==> config.mk <==
export PLATFORM = ihp-sg13g2
export DESIGN_NAME = if_fetch_queue
export DESIGN_NICKNAME = d
export VERILOG_FILES = /design/src/rtl/if_fetch_queue.sv
export SDC_FILE = /design/constraint.sdc
export NUM_CORES = 1
export LEC_CHECK = 0
export BUFFER_PORTS_ARGS = -buffer_cell sg13g2_buf_1
export CAP_MARGIN = 10
export CELL_PAD_IN_SITES_DETAIL_PLACEMENT = 0
export CELL_PAD_IN_SITES_GLOBAL_PLACEMENT = 1
export CORE_MARGIN = 20
export CORE_UTILIZATION = 47
export CTS_CLUSTER_SIZE = 4
export DETAILED_ROUTE_END_ITERATION = 12
export PLACE_DENSITY_LB_ADDON = 0.1
export SYNTH_ARGS = -nofsm -noshare
export SYNTH_HDL_FRONTEND = slang
export SYNTH_SLANG_ARGS = --single-unit
==> constraint.sdc <==
create_clock -name clk -period 1.7 [get_ports clk]
set_input_delay 0.085 -clock clk [delete_from_list [all_inputs] [get_ports clk]]
set_output_delay 0.085 -clock clk [all_outputs]
set_load 0.02 [all_outputs]
==> src/rtl/if_fetch_queue.sv <==
// if_fetch_queue -- instruction fetch unit with PC generation, an in-order
// request/response instruction-memory interface and a DEPTH-entry fetch queue
// that feeds decode through a valid/ready handshake.
//
// Ports:
//   clk, rst                  clock, synchronous active-high reset
//   redirect_valid/_pc        flush queue and restart fetch at redirect_pc
//   imem_req_valid/_addr      fetch request to instruction memory
//   imem_req_ready            memory accepts the request
//   imem_rsp_valid/_data      in-order response, latency >= 1 cycle
//   id_valid/_instr/_pc       head of the fetch queue presented to decode
//   id_ready                  decode consumes the head entry
//   perf_stall_cnt            (FETCH_PERF_EN) cycles with id_valid && !id_ready
//   perf_discard_cnt          (FETCH_PERF_EN) stale responses dropped
//
// Optional feature macro: FETCH_PERF_EN adds the two saturating perf counters.
module if_fetch_queue #(
    parameter int              XLEN     = 32,
    parameter int              ILEN     = 32,
    parameter int              DEPTH    = 4,
    parameter logic [XLEN-1:0] RESET_PC = '0
) (
    input  logic            clk,
    input  logic            rst,
    input  logic            redirect_valid,
    input  logic [XLEN-1:0] redirect_pc,
    output logic            imem_req_valid,
    output logic [XLEN-1:0] imem_req_addr,
    input  logic            imem_req_ready,
    input  logic            imem_rsp_valid,
    input  logic [ILEN-1:0] imem_rsp_data,
    output logic            id_valid,
    output logic [ILEN-1:0] id_instr,
    output logic [XLEN-1:0] id_pc,
`ifdef FETCH_PERF_EN
    output logic [31:0]     perf_stall_cnt,
    output logic [31:0]     perf_discard_cnt,
`endif
    input  logic            id_ready
);
    localparam int PW = $clog2(DEPTH);
    localparam int CW = PW + 1;

    logic [XLEN-1:0]  pc_q;
    logic [XLEN-1:0]  ent_pc    [DEPTH];
    logic [ILEN-1:0]  ent_instr [DEPTH];
    logic [DEPTH-1:0] ent_full;
    logic [PW-1:0]    head, tail, fptr;   // fptr = oldest allocated-but-unfilled
    logic [CW-1:0]    alloc_cnt, pend_cnt, discard_cnt;
    logic [ILEN-1:0]  last_instr;
    logic [XLEN-1:0]  last_pc;

    logic req_fire, pop, rsp_drop, rsp_fill;
    logic [CW:0] outstanding;

    // Every request still in memory is either pending (will fill) or stale
    // (will be dropped); cap the total so the discard counter cannot overflow.
    assign outstanding    = {1'b0, pend_cnt} + {1'b0, discard_cnt};
    assign imem_req_valid = !rst && !redirect_valid && (alloc_cnt < CW'(DEPTH))
                            && (outstanding < (CW+1)'(DEPTH));
    assign imem_req_addr  = pc_q;
    assign req_fire       = imem_req_valid && imem_req_ready;

    assign id_valid = ent_full[head] && !redirect_valid;
    assign id_instr = id_valid ? ent_instr[head] : last_instr;
    assign id_pc    = id_valid ? ent_pc[head]    : last_pc;
    assign pop      = id_valid && id_ready;

    assign rsp_drop = imem_rsp_valid && (discard_cnt != '0);
    assign rsp_fill = imem_rsp_valid && (discard_cnt == '0) && (pend_cnt != '0);

    always_ff @(posedge clk) begin
        if (rst) begin
            pc_q        <= RESET_PC;
            ent_full    <= '0;
            head        <= '0;
            tail        <= '0;
            fptr        <= '0;
            alloc_cnt   <= '0;
            pend_cnt    <= '0;
            discard_cnt <= '0;
            last_instr  <= '0;
            last_pc     <= '0;
        end else if (redirect_valid) begin
            // Everything still in flight becomes stale; a response arriving
            // this same cycle retires one of them.
            pc_q        <= redirect_pc & ~XLEN'(3);
            ent_full    <= '0;
            head        <= '0;
            tail        <= '0;
            fptr        <= '0;
            alloc_cnt   <= '0;
            pend_cnt    <= '0;
            discard_cnt <= discard_cnt + pend_cnt
                           - CW'(imem_rsp_valid && (outstanding != '0));
        end else begin
            if (req_fire) begin
                ent_pc[tail] <= pc_q;
                tail         <= tail + 1'b1;
                pc_q         <= pc_q + XLEN'(4);
            end
            if (rsp_fill) begin
                ent_instr[fptr] <= imem_rsp_data;
                ent_full[fptr]  <= 1'b1;
                fptr            <= fptr + 1'b1;
            end
            if (pop) begin
                ent_full[head] <= 1'b0;
                head           <= head + 1'b1;
                last_instr     <= ent_instr[head];
                last_pc        <= ent_pc[head];
            end
            alloc_cnt   <= alloc_cnt + CW'(req_fire) - CW'(pop);
            pend_cnt    <= pend_cnt + CW'(req_fire) - CW'(rsp_fill);
            discard_cnt <= discard_cnt - CW'(rsp_drop);
        end
    end

`ifdef FETCH_PERF_EN
    always_ff @(posedge clk) begin
        if (rst) begin
            perf_stall_cnt   <= '0;
            perf_discard_cnt <= '0;
        end else begin
            if (id_valid && !id_ready && perf_stall_cnt != '1)
                perf_stall_cnt <= perf_stall_cnt + 32'd1;
            if (rsp_drop && perf_discard_cnt != '1)
                perf_discard_cnt <= perf_discard_cnt + 32'd1;
        end
    end
`endif

    // A response with nothing outstanding is a memory protocol error.
    a_rsp_expected: assert property (@(posedge clk) disable iff (rst)
        !(imem_rsp_valid && pend_cnt == '0 && discard_cnt == '0));

endmodule

# == Word-level counts from Yosys, hierarchy flattened ==
# Memory sizes are Yosys's and may differ from the RTL's. A register that Yosys moved wholly into a read port is not among the register bits.
# Cells that the tools add are included.
# classes
n_addsub,12
bitwise_logic,4
n_lt_le_gt_ge,6
n_mux,27
n_reduce_logical,21
# ops
operator,count
two-way mux 32 bit,4
"adder 32 x 3 -> 32 bit, second input constant",1
two-way mux 4 bit,4
logical AND 1 bit,12
subtractor 3 x 1 -> 3 bit,4
two-way mux 1 bit,11
two-way mux 2 bit,4
"adder 2 x 1 -> 2 bit, second input constant",3
adder 3 x 1 -> 3 bit,2
"less-than comparator 2 x 3 -> 1 bit, second input constant",2
nonzero test 3 bit,2
adder 3 x 3 -> 4 bit,1
bitwise AND 4 bit,1
demux 1 bit (select 2 bit),2
"greater-or-equal comparator 2 x 1 -> 1 bit, second input constant",2
"less-than comparator 4 x 3 -> 1 bit, second input constant",1
inverter 4 bit,1
OR 4 bit,1
nonzero test 4 bit,1
adder 3 bit,1
logical NOT 3 bit,1
"less-than comparator 3 bit, second input constant",1
two-way mux 3 bit,1
binary-select mux 1 bit (select 2 bit),1
other kinds (5),6
# totals
out_inout_bits,98
elab_cells,83
register_bits,115
mem_count,2
inputBits,70
ram_bits,256
# memory_table
name,depth,word_bits,rd,rd_ports_with_merged_regs,wr,line,source
ent_instr,4,32,1,1,1,46,logic [ILEN-1:0] ent_instr [DEPTH];
ent_pc,4,32,1,1,1,45,logic [XLEN-1:0] ent_pc [DEPTH];

# == Longest topological paths before layout ==
# Gate-level depths: netlist (run 1).
# logic_depth
ltp_word,10
ltp_mapped,9

# == Worst setup path before layout (run 1) ==
# OpenSTA, ideal clock, no wires.
# synth_path
path_type,flip-flop to flip-flop
from,register pc_q[4] (netlist: imem_req_addr[4])
to,register pc_q[21] (netlist: imem_req_addr[21])
required_ps,1574
slack_ps,314
arrival_ps,1260
setup_time_ps,126
path_stages_with_launch,10
cell_sequence,dfrbpq_1 > buf_2 > and4_1 > buf_1 > and4_1 > buf_2 > nand4_1 > buf_1 > mux2_1 > a21oi_1
# synth_between
elab_chain_len,3
# synth_rtl
item,line,source
start: declaration,44,logic [XLEN-1:0] pc_q;
start signal: assignment,87,pc_q <= redirect_pc & ~XLEN'(3);
start signal: assignment,100,pc_q <= pc_q + XLEN'(4);
adder 32 x 3 -> 32 bit,100,
two-way mux 32 bit,97,if (req_fire) begin
two-way mux 32 bit,84,end else if (redirect_valid) begin
# Every way passes these cells. The select of a mux whose other input is x is not followed.
# A chain may end at the register's enable or synchronous reset.

# == Worst setup path in the final report (run 1) ==
# layout_path
from,register head[0]
to,output id_instr[23]
# layout_between
elab_chain_len,4
# layout_rtl
item,line,source
start: declaration,48,"logic [PW-1:0] head, tail, fptr;"
start signal: assignment,109,head <= head + 1'b1;
binary-select mux 1 bit (select 2 bit),64,assign id_valid = ent_full[head] && !redirect_valid;
two-way mux 1 bit (not written as such),64,
logical AND 1 bit,64,
two-way mux 32 bit,65,assign id_instr = id_valid ? ent_instr[head] : last_instr;
end: declaration,33,"output logic [ILEN-1:0] id_instr,"
# Every way passes these cells. The select of a mux whose other input is x is not followed.

==> metrics.md, run 1 <==
| Metric | Value |
|---|---|
| Core area | `66700 um2` |
| TNS Setup | `0 ns` |
| Routed len/inst | `29.0 um` |
| Fill cells | `3082` |
| Initial antenna violation count | `0` |
| Count of unique library cells instantiated by Yosys | `36` |
| Max-fanout violation count | `1` |
| Psw | `4070 uW` |
| Worst reg2reg path endpoint | `ent_instr[1][0]$_DFFE_PP_` |
| Final setup vio count | `0` |
| Mapped Cells | `1387` |
| HP Class | `primary input to flop` |
| Minimum clock period | `1.59 ns` |
| Ports | `168` |
| Tot Pwr | `26200 uW` |
| Final instance area | `42300 um2` |
| Layout cell share with drive strength beyond 1 | `about a tenth` |
| Final HPWL DP | `around 46000 um` |
| Sequential Area | `between 15000 and 20000 um2` |
| Total Routing Usage GR | `8.92%` |
| Mapped Area | `between 30000 and 40000 um2` |
| DP Area | `35700 um2` |
| Dpl ws | `0.159 ns` |
| CTS tree | `built` |
| Commonest cells in the netlist | `dfrbpq_1 (361), mux2_1 (322), nand2_1 (158)` |
| Register area share after synthesis | `55.6%` |
| Multi-input gate area | `approximately 13000 um2` |
| FP Rows | `just under 70` |
| Tightest Pin Transition | `0.359 ns` |
| CP dominant cell by count | `buf_8` |
| CP Data Required Time | `1.62 ns` |
| Hold Vio Cnt, Final | `0` |
| R2r startpoint | `discard_cnt[2]$_SDFF_PP0_` |
| Final setup skew | `0.00933 ns` |
| Pwr/cell area | `620 nW/um2` |
| Net count, final | `roughly 2200` |
| Max frequency | `0.631 GHz` |
| Setup slack, reg-to-reg | `0.18 ns` |
| Seq pwr share | `46.5%` |
| Failing checks | `max-fanout violations` |
| Rel. slew slack | `a little under nine tenths` |
| Die ar. | `approximately 90000 um2` |
| Routed wire length | `61600 um` |
| Vias per cell | `approximately 5.7` |
| Crit path launch | `head[0]$_SDFFE_PP0P_` |
| Period utilization | `93.3%` |
| Max-Cap Viols | `0` |
| Synth Area per Inst | `between 20 and 25 um2` |
| WP data arrival | `approximately 1.5 ns` |
| Worst setup EP type | `primary output` |
| Initial Utilization | `a little under half` |
| RSZ-0062 raised after global routing | `true` |
| Antenna viol nets, final | `0` |
| Total grt overflow | `0` |
| Leading area contributor after synthesis | `dfrbpq_1` |
| Most frequent cell after synthesis | `dfrbpq_1` |
| Vias in the first global route | `12900` |
| Critical path type | `flop to primary output` |
| Run status | `finished with violations` |
| Primary FF master, synth | `dfrbpq_1` |
| Switch share | `between 15 and 20%` |
| First DRT Iteration DRCs | `around 600` |
| Vias | `roughly 12000` |
| Int Power | `approximately 22000 uW` |
| DIE WIDTH | `300 um` |
| Worst path max stage delay | `approximately 0.25 ns` |
| Pin count of the biggest net entering global routing | `17` |
| Comb power frac | `under 10%` |
| Ys Warns | `1` |
| Post-route DRC | `0` |
| Worst-Skew Late Latency | `0.41 ns` |
| Seq cells post-synth | `361` |
| Leakage | `approximately 1.9 uW` |
| Crit path launch type | `flop` |
| Crit path to | `id_instr[23]` |
| TritonRoute pass-1 iters | `5` |
| Setup WS post-layout | `approximately 0.11 ns` |
| Crit Path Max Fanout | `5` |
| Synth area leaders | `dfrbpq_1 (56%), mux2_1 (18%), mux4_1 (7.6%)` |
| CTS H-tree depth | `4` |
| Num CTS Buffers | `~110` |
| Crit path cell chain | `mux4_1, nand2_2, buf_8, buf_8, buf_4, mux2_1, buf_2` |
| DIE HEIGHT | `300 um` |
| Slew Limit Fails | `0` |
| Area grow syn2layout | `33.0%` |
| GPL Wtd Cong | `0.493` |
| IO buf count | `about 160` |
| Peak VDD IR | `roughly 9.4 mV` |
| Clk pwr share | `49.5%` |
| Synth top area share | `55.6%` |
| Well-tap cell count | `0` |
| Clock tree buffer depth | `3` |
| Max stage delay cell, worst path | `mux4_1` |
| Clk sink count | `361` |
| Inserted Diodes | `0` |
| CTS clk-pin slew, worst paths | `around 0.020 ns` |
| First-pass GRT wire length | `just over 90000 um` |
| Post-layout util | `roughly 63%` |
| FF-to-FF path depth | `7` |
| Clock Root Buffer | `buf_8` |
==> worst min-delay path by stage <==
stage / end / start / slack [ns] / cells past startpoint
finish: imem_req_addr[2]$_SDFFE_PP0P_ / redirect_valid / 0.06 / 3
global route: imem_req_addr[2]$_SDFFE_PP0P_ / redirect_valid / 0.03 / 3
CTS: imem_req_addr[2]$_SDFFE_PP0P_ / redirect_valid / 0.008 / 3
detailed placement: imem_req_addr[21]$_SDFFE_PP0P_ / redirect_pc[21] / 0.28 / 3
global placement: imem_req_addr[21]$_SDFFE_PP0P_ / redirect_pc[21] / 0.28 / 3
floorplan: imem_req_addr[12]$_SDFFE_PP0P_ / redirect_pc[12] / 0.19 / 2
==> power groups by stage <==
stage	registers, uW	logic [uW]	clock network [uW]
after global routing	12200	1150	13400
after CTS	12200	1040	13100
after floorplan	12200	679	0
after global placement	12300	925	0
final	12200	1040	13000
after detailed placement	12300	937	0
==> critical path, delay by kind of cell (launching register included) <==
kind	cells	cell delay [ns]
buffers and inverters	4	0.37
flip-flops	1	0.20
multiplexers	2	0.42
AND/OR/NAND/NOR	1	0.09
==> cell type report <==
class                   instances  share of cell area (%)
clock buffers                 113                    12.1
clock inverters                 2                  0.0301
inverters                      16                   0.206
multi-input cells             867                    29.9
flip-flops and latches        361                    41.9
tie cells                     365                    6.27
repair buffers                403                    9.65
==> flip-flops by register name, indices dropped and copies added, names as in the netlist, 3 cells and up, named ones only <==
name	count
discard_cnt	3
ent_pc	120
ent_full	4
imem_req_addr	30
last_pc	30
last_instr	32
ent_instr	128
alloc_cnt	3
pend_cnt	3
==> cell families (layout without fill, tap and decap cells) <==
logic type / after synthesis / in the layout / share of synthesized area [%]
buffers and inverters: 157 / 534 / 4.54
DFF: 361 / 361 / 55.6
AOI/OAI and AO/OA: 142 / 142 / 4.24
muxes: 385 / 385 / 25.9
other: 2 / 365 / 0.0457
and+or+nand+nor: 318 / 318 / 8.58
xor gates and xnor gates: 22 / 22 / 1.00
==> routing by layer <==
metal	vias up	track usage, %	wire (um)
Metal5	-	0	10
Metal4	2	0.0478	1240
Metal3	164	13.8	26000
Metal2	5432	22.8	34300
Metal1	6437	-	-
==> timing repair <==
action,4_1_cts,5_1_grt
hold buffers,64,0
setup buffers,7,0
resized for setup,28,34
endpoints found under the setup margin,63,46
endpoints found under the hold margin,160,0
==> layout by cell type (no fill, tap or decap), drive strengths merged <==
cell / n
buf: 452
tiehi: 361
dfrbpq: 361
mux2: 322
nand2: 159
a21oi: 97
dlygate4sd3: 64
mux4: 63
nor2: 36
o21ai: 23
nand4: 22
xnor2: 20
nor3: 20
inv: 18
nor4: 17
nand3: 15
a22oi: 13
and2: 11
and4: 10
nor2b: 10
a21o: 7
or2: 6
nand2b: 5
and3: 4
tielo: 4
xor2: 2
a221oi: 2
or3: 1
nand3b: 1
or4: 1
==> stage by stage <==
stage,instances,hold slack (ns)
after floorplan,1750,0.195
after global placement,1941,0.280
after detailed placement,1941,0.277
after CTS,2127,0.00848
after global routing,2127,0.0299
final,2127,0.0565
Power figures use the tool's default switching activity.
==> inputs of run 2 (changes only) <==
Settings changed: CTS_BUF_LIST set to sg13g2_buf_8.
Clock period 1.7 ns to 2 ns, I/O delays scaled along.
==> run 2 against run 1 <==
The flow still finishes with violations (max-fanout violations). Largest cell class unchanged. Routed wire length rose by 0.49%. Utilization is 4.4 points lower. Die area did not move. Clock skew grew 0.0022 ns. Clock-buffer cell count did not move.
==> metrics.md, run 2 (synthesis gave the netlist of run 1 again) <==
| Metric | Value |
|---|---|
| Run status | `finished with violations` |
| Failing checks | `max-fanout violations` |
| CP dominant cell by count | `buf_1` |
| Vias per cell | `5.66` |
| Rel. slew slack | `between 80% and 90%` |
| Max reg flops | `128` |
| Crit path launch | `head[0]$_SDFFE_PP0P_` |
| Total grt overflow | `0` |
| Inserted Diodes | `0` |
| Leakage | `1.95 uW` |
| DIE HEIGHT | `300 um` |
| Crit path launch type | `flop` |
| Tot Pwr | `17600 uW` |
| Worst-Skew Late Latency | `approximately 0.35 ns` |
| Crit Path Max Fanout | `7` |
| Routed wire length | `around 62000 um` |
| Total Routing Usage GR | `9.02%` |
| Minimum clock period | `1.79 ns` |
| WP data arrival | `around 1.7 ns` |
| Vias | `12000` |
| IO buf count | `approximately 160` |
| Critical path type | `flop to primary output` |
| CTS clk-pin slew, worst paths | `approximately 0.020 ns` |
| CP Data Required Time | `1.90 ns` |
| Period utilization | `around nine tenths` |
| Ports | `around 170` |
| RSZ-0062 raised after global routing | `false` |
| Peak VDD IR | `between 4 and 5 mV` |
| Worst hold margin | `between 0.04 and 0.05 ns` |
| Commonest non-fill, non-tap cells in the layout | `tiehi (361), dfrbpq_1 (360), mux2_1 (322), buf_1 (285), nand2_1 (157)` |
| Clk sink count | `between 300 and 400` |
| Final setup vio count | `0` |
| Buf/Inv on CP | `3` |
| Max-Cap Viols | `0` |
| Vias in the first global route | `13000` |
| Routed len/inst | `29.3 um` |
| CTS tree | `built` |
| Initial Utilization | `between 40 and 50%` |
| Largest Register | `ent_instr` |
| FP Rows | `68` |
| Layout cell share with drive strength beyond 1 | `8.04%` |
| CTS H-tree depth | `4` |
| First-pass GRT wire length | `approximately 94000 um` |
| Commonest non-fill, non-tap cell in the layout | `tiehi` |
| Pwr/cell area | `446 nW/um2` |
| Pin count of the biggest net entering global routing | `17` |
| Initial antenna violation count | `0` |
| Worst path max stage delay | `around 0.30 ns` |
| DIE WIDTH | `between 300 and 400 um` |
| Max frequency | `0.558 GHz` |
| Core area | `between 60000 and 70000 um2` |
| Post CTS Setup Buffer Count | `0` |
| Crit-path leading delay family | `multiplexers` |
| Final setup skew | `~0.012 ns` |
| Post-route DRC | `0` |
| # placed instances | `1941` |
| Crit path cell chain | `mux4_1, nand2_2, buf_8, buf_1, mux2_1, buf_1` |
| R2r startpoint | `discard_cnt[0]$_SDFF_PP0_` |
| Clock Root Buffer | `buf_8` |
| First DRT Iteration DRCs | `445` |
| Max stage delay cell, worst path | `mux4_1` |
| GPL Wtd Cong | `0.494` |
| Max-fanout violation count | `1` |
| Slew Limit Fails | `0` |
| Antenna viol nets, final | `0` |
| Well-tap cell count | `0` |
| Worst setup EP type | `primary output` |
| Final HPWL DP | `46500 um` |
| TritonRoute pass-1 iters | `4` |
| Die ar. | `90000 um2` |
| Largest regs | `ent_instr x128, ent_pc x120, last_instr x32` |
| Hold_sp | `redirect_pc[28]` |
| HP Class | `primary input to flop` |
| Area grow syn2layout | `23.8%` |
| Num CTS Buffers | `roughly 110` |
| Net count, final | `2180` |
| Clock tree buffer depth | `3` |
| Layout Cells excl Fill | `around 2100` |
| Hold Vio Cnt, Final | `0` |
| TNS Setup | `0 ns` |
| Tightest Pin Transition | `0.425 ns` |
run 2: cell count changes in the layout (fill, tap and decap cells not counted), sizes merged:
cell and change:
dlygate4sd3 -5, buf -7
run 2: layer usage:
metal | up-vias | share of wire [%] | routed length, um | GRT usage, %
Metal5 | - | 0 | 0 | 0
Metal4 | 0 | 1.3 | 818 | 0.110
Metal3 | 109 | 43 | 26600 | 14.2
Metal2 | 5451 | 56 | 34500 | 22.7
Metal1 | 6401 | - | - | -
run 2: path summary, 6_finish.rpt:
check,endpoint,slack (ns),cells after the start
setup / recovery,id_instr[26],0.21,6
setup reg to reg,ent_instr[3][5]$_DFFE_PP_,0.36,7
hold reg to reg,last_pc[10]$_SDFFE_PP0P_,0.29,2
hold / removal,imem_req_addr[28]$_SDFFE_PP0P_,0.05,3
run 2: timing repair:
| action | in CTS | in global routing |
|---|---|---|
| setup endpoints to repair | 32 | 1 |
| hold buffers | 59 | 0 |
| gates resized for setup | 1 | 1 |
| endpoints found under the hold margin | 155 | 0 |
| pin swaps | 0 | 0 |
run 2: through the flow:
step                      util [%]  worst slack (ns)  cell area, um2
after CTS                     58.9            0.0786           39300
final                         58.9             0.208           39300
after detailed placement      53.5             0.314           35700
after global placement        53.5             0.288           35700
after floorplan                  -             0.614           34400
after global routing          58.9            0.0252           39300
run 2: tightest hold or removal path, stage by stage:
cell,delay (ns)
buf_1,0.06
a22oi_1,0.10
a21oi_1,0.09
run 2: layout make-up:
type                            count  area, um2
Timing Repair Buffer              391       3590
Clock buffer                      113       2670
Fill cell                        3407      27400
Clock inverter                      2       12.7
Sequential cell                   361      17700
Inverter                           16       87.1
Multi-Input combinational cell    867      12600
Tie cell                          365       2650
run 2: report_power, final:
group	switching (uW)	internal, uW	total [uW]
clock network	2210	4120	6330
registers	131	10200	10400
logic	427	440	867
==> inputs of run 3 (changes only) <==
Settings changed: BUFFER_PORTS_ARGS -buffer_cell sg13g2_buf_1 to not set, DONT_BUFFER_PORTS set to 1.
Clock period 2 ns to 1.8 ns, I/O delays scaled along.
==> run 3 against run 2 <==
The flow still finishes with violations (max-fanout violations). First-iteration DRC count grew 19%. Clock power grew 11%. Global-route usage shrank 0.11 points. Total power grew 11%. Worst hold slack lost 0.042 ns. Clock-buffer cell count is the same. Die area is the same. Largest cell class unchanged.
==> metrics.md, run 3 (synthesis gave the netlist of run 1 again) <==
| Metric | Value |
|---|---|
| Final setup vio count | `0` |
| First DRT Iteration DRCs | `530` |
| Inserted Diodes | `0` |
| IO buf count | `0` |
| Hold endpoint | `discard_cnt[2]$_SDFF_PP0_` |
| Sequential Area | `~18000 um2` |
| First-pass GRT wire length | `92000 um` |
| Post-layout util | `between 50% and 60%` |
| Clock Root Buffer | `buf_8` |
| Routed wire length | `roughly 62000 um` |
| Max reg flops | `roughly 130` |
| Comb power frac | `under 10%` |
| CTS H-tree depth | `4` |
| Final setup skew | `0.00951 ns` |
| Total grt overflow | `0` |
| RSZ-0062 raised after global routing | `false` |
| Core area | `66700 um2` |
| # placed instances | `1771` |
| DIE WIDTH | `300 um` |
| Tightest Pin Transition | `0.511 ns` |
| TNS Setup | `0 ns` |
| Fill cells | `3391` |
| Critical path type | `flop to flop` |
| CTS clk-pin slew, worst paths | `0.03 ns` |
| Pwr/cell area | `approximately 500 nW/um2` |
| Psw | `just over 3000 uW` |
| DIE HEIGHT | `300 um` |
| Pin count of the biggest net entering global routing | `73` |
| Slew Limit Fails | `0` |
| Run status | `finished with violations` |
| Clock tree buffer depth | `3` |
| Largest regs | `ent_instr x128, ent_pc x120, last_instr x32` |
| TritonRoute pass-1 iters | `4` |
| Failing checks | `max-fanout violations` |
| Die ar. | `90000 um2` |
| Total Routing Usage GR | `8.91%` |
| Metal3 WL | `26700 um` |
| Vias in the first global route | `12400` |
| Rel. slew slack | `79.6%` |
| Leakage | `1.99 uW` |
| Vias | `11600` |
| Worst hold margin | `0.00482 ns` |
| Hold path cells | `3` |
| Crit path launch type | `flop` |
| Vias per cell | `5.81` |
| FP Rows | `68` |
| Max frequency | `0.588 GHz` |
| Clk sink count | `361` |
| Metal2 wire length | `34600 um` |
| Metal4 routed WL | `1190 um` |
| WP data arrival | `1.93 ns` |
| Max-fanout violation count | `1` |
| Int Power | `roughly 16000 uW` |
| GPL Wtd Cong | `0.494` |
| Final HPWL DP | `44700 um` |
| Well-tap cell count | `0` |
| R2r startpoint | `pend_cnt[1]$_SDFF_PP0_` |
| Multi-input gate area | `12700 um2` |
| HP Class | `primary input to flop` |
| Ports | `168` |
| Routed len/inst | `between 30 and 40 um` |
| Peak VDD IR | `14.6 mV` |
| Initial Utilization | `47.6%` |
| CP Data Required Time | `roughly 2.0 ns` |
| Setup slack, reg-to-reg | `0.1 ns` |
| Largest Register | `ent_instr` |
| Switch share | `15.8%` |
| Net count, final | `2057` |
| Post-route DRC | `0` |
| Num CTS Buffers | `108` |
| Period utilization | `94.5%` |
| Max-Cap Viols | `0` |
| Commonest non-fill, non-tap cell in the layout | `tiehi` |
| Initial antenna violation count | `0` |
| Seq pwr share | `58.9%` |
| Worst-Skew Late Latency | `0.35 ns` |
| Crit Path Max Fanout | `6` |
| Layout Cells excl Fill | `1992` |
| CTS tree | `built` |
| Clk pwr share | `a little over a third` |
| Worst setup EP type | `flop` |
| Hold_sp | `rst` |
| Hold Vio Cnt, Final | `0` |
| Antenna viol nets, final | `0` |
| Commonest non-fill, non-tap cells in the layout | `tiehi (361), dfrbpq_1 (360), mux2_1 (321), nand2_1 (158), buf_1 (127)` |
| FF-to-FF path depth | `8` |
| Minimum clock period | `about 1.7 ns` |
| Worst reg2reg path endpoint | `imem_req_addr[8]$_SDFFE_PP0P_` |
| Layout cell share with drive strength beyond 1 | `9.04%` |
| Area grow syn2layout | `21.9%` |
[run 3: cell types whose count changed in the layout (fill, tap and decap cells not counted), sizes merged]
cell         change
buf            -152
dlygate4sd3     +29
[run 3: worst max path at each step]
stage | startpoint | end | slack [ns] | cells past startpoint
floorplan | imem_req_addr[4]$_SDFFE_PP0P_ | imem_req_addr[21]$_SDFFE_PP0P_ | 0.41 | 9
global placement | discard_cnt[2]$_SDFF_PP0_ | ent_pc[1][7]$_DFFE_PP_ | 0.19 | 6
detailed placement | discard_cnt[2]$_SDFF_PP0_ | ent_pc[1][7]$_DFFE_PP_ | 0.15 | 6
CTS | rst | imem_req_addr[29]$_SDFFE_PP0P_ | 0.01 | 4
global route | head[0]$_SDFFE_PP0P_ | last_pc[23]$_SDFFE_PP0P_ | 0.0004 | 7
finish | pend_cnt[1]$_SDFF_PP0_ | imem_req_addr[8]$_SDFFE_PP0P_ | 0.1 | 8
[run 3: metrics by stage]
stage	setup WS [ns]	total power, uW	cell area [um2]
floorplan	0.414	12200	34400
global placement	0.192	12300	34500
detailed placement	0.151	12400	34500
CTS	0.0141	19500	38500
global route	0.000435	20000	38700
finish	0.0991	19500	38700
[run 3: cell type report]
type	count	area share [%]
clock buffers	113	6.88
clock inverters	2	0.0328
inverters	16	0.225
multi-input cells	867	32.7
flip-flops and latches	361	45.6
tie cells	365	6.84
repair buffers	268	7.69
[run 3: routing by layer]
layer / track usage (%) / vias up / part of all wire, %
Metal4: 0.0382 / 0 / 1.9
Metal5: 0 / - / 0
Metal2: 22.7 / 5267 / 55
Metal1: - / 6161 / -
Metal3: 13.8 / 152 / 43
[run 3: what timing repair did]
| action | CTS | global route |
|---|---|---|
| setup buffers | 0 | 2 |
| endpoints found under the setup margin | 0 | 40 |
| endpoints found under the hold margin | 225 | 1 |
| hold buffers | 86 | 2 |
| gates resized for setup | 0 | 12 |
[run 3: power groups by stage]
stage                     sequential, uW  combinational, uW  clock [uW]
after floorplan                    11500                642           0
after global placement             11600                765           0
after detailed placement           11600                774           0
after CTS                          11500                946        7110
after global routing               11500               1060        7470
final                              11500                964        7050
[run 3: worst max-delay path: stages (launching register included)]
cell and delay (ns):
dfrbpq_1 0.22, inv_1 0.11, a21oi_1 0.13, buf_1 0.14
buf_2 0.14, nor4_2 0.17, mux2_1 0.20, a21oi_1 0.09
dlygate4sd3_1 0.39
